<file path="src/rtl/control_unit.sv">
// Instruction sequencer: fetches from a 1-cycle-latency ROM, decodes, and drives the
// datapath control/immediate ports for one EXEC cycle per instruction.
module control_unit #(
  parameter int unsigned PC_W    = 8,
  parameter int unsigned INSTR_W = 28
) (
  input  logic               clk,
  input  logic               rst,
  input  logic               start,
  output logic [PC_W-1:0]    instr_addr,
  input  logic [INSTR_W-1:0] instr_data,
  input  logic [7:0]         r15_in,
  output logic               writeEnable,
  output logic               writeSourceSelect,
  output logic               muxASelect,
  output logic               muxBSelect,
  output logic [7:0]         extInputData,
  output logic [3:0]         destAddress,
  output logic [3:0]         aAddress,
  output logic [3:0]         bAddress,
  output logic [3:0]         aluOpCode,
  output logic               busy,
  output logic               halted,
  output logic               illegal_op
);

  typedef enum logic [2:0] {StIdle, StFetch, StDecode, StExec, StWait, StHalt} stateT;

  localparam logic [3:0] ClsNop   = 4'd0;
  localparam logic [3:0] ClsAluRR = 4'd1;
  localparam logic [3:0] ClsAluRI = 4'd2;
  localparam logic [3:0] ClsAluIR = 4'd3;
  localparam logic [3:0] ClsLoadI = 4'd4;
  localparam logic [3:0] ClsJmp   = 4'd5;
  localparam logic [3:0] ClsJz15  = 4'd6;
  localparam logic [3:0] ClsWait  = 4'd7;
  localparam logic [3:0] ClsHalt  = 4'd8;

  stateT             state;
  logic [PC_W-1:0]   pc;
  logic [INSTR_W-1:0] ir;
  logic [7:0]        waitCnt;
  logic              illegalOp;

  logic [3:0]      irClass, irOp, irDest, irA, irB;
  logic [7:0]      irImm;
  logic [PC_W-1:0] pcInc, immPc;

  assign irClass = ir[27:24];
  assign irOp    = ir[23:20];
  assign irDest  = ir[19:16];
  assign irA     = ir[15:12];
  assign irB     = ir[11:8];
  assign irImm   = ir[7:0];
  assign pcInc   = pc + PC_W'(1);
  // Jump targets are truncated (or zero-extended) to the PC width.
  assign immPc   = PC_W'(irImm);

  always_ff @(posedge clk) begin
    if (rst) begin
      state     <= StIdle;
      pc        <= '0;
      ir        <= '0;
      waitCnt   <= '0;
      illegalOp <= 1'b0;
    end else begin
      case (state)
        StIdle, StHalt: begin
          if (start) begin
            pc    <= '0;
            state <= StFetch;
          end
        end
        StFetch:  state <= StDecode;
        StDecode: begin
          ir    <= instr_data;
          state <= StExec;
        end
        StExec: begin
          state <= StFetch;
          pc    <= pcInc;
          case (irClass)
            ClsNop, ClsAluRR, ClsAluRI, ClsAluIR, ClsLoadI: ;
            ClsJmp:  pc <= immPc;
            ClsJz15: if (r15_in == 8'd0) pc <= immPc;
            ClsWait: begin
              if (irImm != 8'd0) begin
                state   <= StWait;
                waitCnt <= irImm;
              end
            end
            ClsHalt: state <= StHalt;
            default: illegalOp <= 1'b1;
          endcase
        end
        StWait: begin
          waitCnt <= waitCnt - 8'd1;
          if (waitCnt <= 8'd1) state <= StFetch;
        end
        default: state <= StIdle;
      endcase
    end
  end

  // Controls derive only from registered state/IR, so they are glitch-free single-cycle pulses.
  always_comb begin
    writeEnable       = 1'b0;
    writeSourceSelect = 1'b0;
    muxASelect        = 1'b0;
    muxBSelect        = 1'b0;
    extInputData      = 8'd0;
    destAddress       = 4'd0;
    aAddress          = 4'd0;
    bAddress          = 4'd0;
    aluOpCode         = 4'd0;
    if (state == StExec) begin
      extInputData = irImm;
      destAddress  = irDest;
      aAddress     = irA;
      bAddress     = irB;
      aluOpCode    = irOp;
      case (irClass)
        ClsAluRR: writeEnable = 1'b1;
        ClsAluRI: begin
          writeEnable = 1'b1;
          muxBSelect  = 1'b1;
        end
        ClsAluIR: begin
          writeEnable = 1'b1;
          muxASelect  = 1'b1;
        end
        ClsLoadI: begin
          writeEnable       = 1'b1;
          writeSourceSelect = 1'b1;
        end
        default: ;
      endcase
    end
  end

  assign instr_addr = pc;
  assign busy       = (state == StFetch) || (state == StDecode) || (state == StExec) ||
                      (state == StWait);
  assign halted     = (state == StHalt);
  assign illegal_op = illegalOp;

endmodule

</file>
<file path="config.mk">
export PLATFORM = ihp-sg13g2
export DESIGN_NAME = control_unit
export DESIGN_NICKNAME = d
export VERILOG_FILES = /design/src/rtl/control_unit.sv
export SDC_FILE = /design/constraint.sdc
export NUM_CORES = 1
export LEC_CHECK = 0
export ABC_AREA = 1
export BUFFER_PORTS_ARGS = -buffer_cell sg13g2_buf_2
export CORE_MARGIN = 22
export CORE_UTILIZATION = 55
export CTS_BUF_LIST = sg13g2_buf_4
export DETAILED_ROUTE_END_ITERATION = 6
export GPL_TIMING_DRIVEN = 0
export PLACE_DENSITY_LB_ADDON = 0.05
export SYNTH_ARGS = -nofsm -noshare
export SYNTH_HDL_FRONTEND = slang
export SYNTH_SLANG_ARGS = --single-unit
</file>
<file path="constraint.sdc">
create_clock -name clk -period 1.5 [get_ports clk]
set_input_delay 0.3 -clock clk [delete_from_list [all_inputs] [get_ports clk]]
set_output_delay 0.3 -clock clk [all_outputs]
set_load 0.03 [all_outputs]
</file>
==> results of run 1 <==
==> tightest hold or removal path: stages <==
cell	delay, ns
buf_2	0.06
inv_1	0.03
a21oi_1	0.05
==> routing by layer <==
metal / global-route usage / share of wire / wire length [µm] / vias up
Metal2: 0.241 / 0.56 / 6940 / 1257
Metal1: - / - / - / 1511
Metal5: 0 / 0 / 0 / -
Metal3: 0.116 / 0.38 / 4730 / 116
Metal4: 0.00653 / 0.065 / 809 / 0
==> flip-flops by register name, indices dropped and copies added, names as in the netlist <==
signal	cells
ir	28
illegal_op	1
state	3
instr_addr	8
waitCnt	8
==> Yosys cell counts, types with 2 or more instances <==
master	number
a21oi_1	50
a21oi_2	2
a22oi_1	5
buf_1	5
buf_2	4
buf_4	2
dfrbpq_1	48
inv_1	50
inv_2	4
nand2_1	34
nand2_2	6
nand2b_1	4
nand3_1	13
nand4_1	3
nor2_1	50
nor2_2	12
nor2b_1	13
nor3_1	5
nor3_2	3
o21ai_1	38
xnor2_1	4
==> cell type report <==
| cell class | instances | area share |
|---|---|---|
| inverters | 56 | 0.0475 |
| plain buffers | 12 | 0.0262 |
| repair buffers | 120 | 0.201 |
| clock buffers | 9 | 0.0187 |
| tie cells | 48 | 0.0499 |
| multi-input cells | 244 | 0.319 |
| flip-flops and latches | 48 | 0.337 |
==> per-stage QoR <==
| step | total power, mW | cells | setup WS [ns] | cell area, µm² | hold slack (ns) |
|---|---|---|---|---|---|
| final | 4.07 | 537 | 0.000317 | 6990 | 0.238 |
| after global placement | 3.23 | 485 | 0.0891 | 6040 | 0.277 |
| after CTS | 3.99 | 539 | -0.0427 | 6830 | 0.231 |
| after global routing | 4.28 | 537 | -0.0791 | 6990 | 0.231 |
| after floorplan | 2.98 | 408 | 0.182 | 5350 | 0.262 |
| after detailed placement | 3.31 | 500 | -0.253 | 6150 | 0.282 |
==> final timing paths <==
check        slack [ns]            from  depth (start not counted)          to
max              0.0003        state[0]                          9  muxBSelect
max reg2reg        0.05        state[2]                          8      ir[27]
min reg2reg        0.30      waitCnt[4]                          2  waitCnt[4]
min                0.24  instr_data[24]                          3      ir[24]
==> kinds of logic (layout without fill, tap and decap cells) <==
family / count (synthesis) / count (layout) / synth area share
buffers and inverters: 68 / 197 / 0.0954
AND/OR/NAND/NOR: 144 / 144 / 0.243
other: 1 / 48 / 0.00145
AO/OA/AOI/OAI: 95 / 95 / 0.176
XOR/XNOR: 5 / 5 / 0.0145
flip-flops: 48 / 48 / 0.470
==> power by group <==
part	internal [mW]	total [mW]	switching (mW)
sequential	2.12	2.22	0.0978
clock	0.221	0.499	0.278
combinational	0.548	1.35	0.803
==> what timing repair did <==
item                                    in CTS  in global routing
resized for setup                           48                 35
pin swaps                                    8                 10
endpoints found under the setup margin      25                 58
setup buffers                               30                  6
==> run summary, run 1 <==
Power Dens Cells -> 583 nW/µm²
fillers -> 404
share of layout cells above drive strength 1 -> 0.285
first-pass GRT wire length -> 18800 µm
synthesis-to-layout area growth -> 39.6%
WS Path Type -> flip-flop to output pin
max-slew violations -> 0
Slew HR -> 0.887
H-tree levels -> 3
footprint of the multi-input gates -> 2230 µm²
Wirelength per Cell -> 23.2 µm
run status -> completed
# diodes -> 0
Max clock buf depth -> 2
Root Driver -> buf_4
Largest stage delay, worst path -> 0.21 ns
Top FF cell, synth -> dfrbpq_1
1st-iter DRT viols -> 209
Critical Path Source Type -> flip-flop
Gate Count Post-Synth -> 361
Hold Buf Count CTS -> 0
IO Count -> 78
# setup viols final -> 0
Leak -> 174 nW
Clock Latency Late Sink -> 0.23 ns
fmax -> 0.667 GHz
CTS tree -> built
die height -> 139 µm
Total GRT Usage -> 0.0866
Antenna Violating Nets Remaining -> 0
Post-route DRC -> 0
GP Congestion -> 0.546
largest net degree at the start of global routing -> 9
Finished Core Util -> 0.778
syn avg cell area -> 13.9 µm²
critical path, cell by cell -> inv_4 -> nor2_2 -> inv_2 -> nor2_2 -> buf_8 -> nand3_1 -> buf_2 -> nor2b_1 -> buf_2
synth top area cells -> dfrbpq_1 (47%), a21oi_1 (9.1%), nor2_1 (7.3%), o21ai_1 (6.9%), inv_1 (5.4%)
Via Count -> 2884
register area -> 2360 µm²
number of antenna violations at the first check in global routing -> 0
required time at the worst-slack endpoint -> 1.20 ns
CP top delay family -> buffers and inverters
Worst Hold Class -> primary input to flip-flop
Die Wd -> 139 µm
CP bufs+invs -> 5
commonest non-fill, non-tap cell in the layout -> buf_2
Starting Density -> 0.557
Least-Margin Pin Slew -> 0.284 ns
top cell type's share of synthesized area -> 0.470
biggest area consumer among synthesized cells -> dfrbpq_1
Fin Clk Skew -> 0.00702 ns
Final TNS setup -> 0 ns
HPWL Detailed -> 9010 µm
register area share after synthesis -> 0.470
Final min period -> 1.50 ns
#FFs+latches synth -> 48
Clock transition at path regs -> 0.05 ns
most frequent cells in the layout -> buf_2 (66), inv_1 (49), a21oi_1 (49)
Detailed Route WL -> 12500 µm
Num CTS Buffers -> 9
Peak supply drop -> 5190 µV
Arr. time, crit path -> 1.20 ns
period utilization -> 1.00
clock sinks -> 48
Tapcells -> 0
Yosys Warn Count -> 1
Netlist cell types -> 27
Via density -> 5.37
number of global-route vias before repair -> 2799
RSZ-0062 raised after global routing -> true
Core Footprint -> 8980 µm²
mapped cell area -> 5000 µm²
crit end category -> output pin
critical path peak fanout -> 3
Hold Violations, Final -> 0
Port-buffer cells -> 77
die area -> 19400 µm²
Layout Nets -> 578
total of max-cap violations -> 0
grt total ovfl -> 0
num rows -> 25
Pre-Repair DR Iteration Count -> 4
slowest CP cell -> dfrbpq_2
pins over their fanout limit -> 0
Note: power is estimated with default switching activity, not from simulation.
==> inputs of run 2 (changes only) <==
Settings changed: CTS_CLUSTER_SIZE set to 4, GPL_TIMING_DRIVEN 0 to unset.
==> run 2 against run 1 <==
Compared with the run above: sequential cell count stayed put; largest cell class unchanged; non-clock buffer count is 20 lower; sequential power hardly changed; clock skew is 0.00069 ns lower; cell count is 3.7% lower; clock power is 3% lower; power is 6.6% lower; highest routed layer is now Metal5; critical endpoint is now bAddress[1]; critical path depth stayed put; register-to-register slack better by 0.07 ns.
==> run summary, run 2 (synthesis gave the netlist of run 1 again) <==
fmax -> 0.706 GHz
fillers -> 461
Reg2Reg Depth -> 12
Wirelength per Cell -> 20.1 µm
Clock transition at path regs -> 0.04 ns
WHS Path Cells -> 3
period utilization -> 0.944
Final min period -> 1.42 ns
Via density -> 5.12
1st-iter DRT viols -> 175
commonest non-fill, non-tap cell in the layout -> buf_2
total of max-cap violations -> 0
Starting Density -> 0.557
r2r setup slk -> 0.12 ns
required time at the worst-slack endpoint -> 1.20 ns
Leak -> 191 nW
Fin Clk Skew -> 0.00633 ns
Least-Margin Pin Slew -> 0.309 ns
Total GRT Usage -> 0.0730
Port-buffer cells -> 77
crit end category -> output pin
HPWL Detailed -> 8430 µm
Post-route DRC -> 0
WS Path Type -> flip-flop to output pin
Max clock buf depth -> 2
num rows -> 25
Metal2 Use GR -> 0.198
Hold Buf Count CTS -> 0
Hold Violations, Final -> 0
# setup viols final -> 0
share of layout cells above drive strength 1 -> 0.253
GP Congestion -> 0.560
Die Wd -> 139 µm
Critical R2R Capture -> waitCnt[2]
RSZ-0062 raised after global routing -> true
number of antenna violations at the first check in global routing -> 0
R2R Path Start -> state[0]
critical path peak fanout -> 8
Worst Hold Class -> primary input to flip-flop
number of global-route vias before repair -> 2505
Tapcells -> 0
Antenna Violating Nets Remaining -> 0
Finished Core Util -> 0.713
synthesis-to-layout area growth -> 28.0%
max-slew violations -> 0
IO Count -> 78
Detailed Route WL -> 10400 µm
Worst Min Path Start -> instr_data[24]
die height -> 139 µm
Root Driver -> buf_4
Core Footprint -> 8980 µm²
Hold Crit Endpoint -> ir[24]
first-pass GRT wire length -> 15800 µm
Clock Latency Late Sink -> 0.23 ns
post-route cell area -> 6400 µm²
Via Count -> 2647
Critical Path Source Type -> flip-flop
Layout Nets -> 558
pins over their fanout limit -> 0
Peak supply drop -> 6980 µV
Arr. time, crit path -> 1.12 ns
clock sinks -> 48
DP Area -> 6090 µm²
grt total ovfl -> 0
Biggest register -> ir
die area -> 19400 µm²
run status -> completed
Pre-Repair DR Iteration Count -> 4
max reg flops -> 28
GR Util Metal3 -> 0.106
# diodes -> 0
largest net degree at the start of global routing -> 9
H-tree levels -> 3
Power Dens Cells -> 594 nW/µm²
Num CTS Buffers -> 9
grt peak-use layer -> Metal2
Slew HR -> 0.877
CTS tree -> built
most frequent cells in the layout -> buf_2 (81), inv_1 (50), a21oi_1 (50)
Metal4 usage in global routing -> 0
## run 2: changes by cell type in the layout (fill, tap and decap cells not counted)
| cell | change |
|---|---|
| inv_2 | -1 |
| buf_1 | -14 |
| inv_1 | +1 |
| nand2_1 | +1 |
| dfrbpq_1 | +1 |
| nand2_2 | -1 |
| buf_2 | +15 |
| buf_16 | -3 |
| a21oi_1 | +1 |
| nor2_2 | -12 |
| buf_8 | -18 |
| dfrbpq_2 | -1 |
| nor2_1 | +12 |
| a21oi_2 | -1 |
## run 2: metal layers
| layer | vias to the layer above | wire, µm |
|---|---|---|
| Metal1 | 1463 | - |
| Metal2 | 1133 | 5930 |
| Metal3 | 49 | 4220 |
| Metal4 | 2 | 227 |
| Metal5 | - | 2 |
## run 2: worst max-delay path by stage
stage,from,end,slack (ns),depth (start not counted)
finish,state[0],bAddress[1],0.08,9
floorplan,state[0],aAddress[0],0.18,8
global route,state[0],bAddress[0],-0.02,9
detailed placement,state[0],waitCnt[2],0.21,10
global placement,state[0],writeEnable,0.27,7
CTS,state[2],extInputData[3],0.01,7
## run 2: repair_timing
| action | CTS | global route |
|---|---|---|
| endpoints found under the setup margin | 13 | 24 |
| pin swaps | 1 | 3 |
| gates cloned | 0 | 0 |
| setup buffers | 2 | 10 |
| gates resized for setup | 2 | 11 |
## run 2: final cells by class
| class | count | area (µm²) | area share |
|---|---|---|---|
| Multi-Input combinational cell | 244 | 2180 | 0.340 |
| Tie cell | 48 | 348 | 0.0544 |
| Clock buffer | 9 | 131 | 0.0204 |
| Inverter | 56 | 330 | 0.0516 |
| Timing Repair Buffer | 112 | 1060 | 0.165 |
| Sequential cell | 48 | 2360 | 0.368 |
## run 2: critical path: stages, from the launching register on
cell and delay [ns]:
dfrbpq_2 0.22, inv_4 0.03, nor2_2 0.07, inv_2 0.04, nor2_2 0.09, buf_8 0.10
inv_8 0.04, buf_4 0.09, nor2_1 0.07, buf_2 0.13
## run 2: where the power goes
group | switching, mW | internal [mW] | total, mW
clock | 0.264 | 0.221 | 0.484
combinational | 0.681 | 0.414 | 1.09
sequential | 0.102 | 2.12 | 2.22
## run 2: per-stage QoR
stage	power, mW	setup TNS (ns)	worst slack [ns]	instances	hold WS (ns)
6_report	3.80	0	0.0845	517	0.237
4_1_cts	3.76	0	0.0115	507	0.230
3_3_place_gp	3.24	0	0.266	496	0.278
2_1_floorplan	2.98	0	0.182	408	0.262
3_5_place_dp	3.27	0	0.209	496	0.280
5_1_grt	4.01	-0.0708	-0.0159	517	0.234
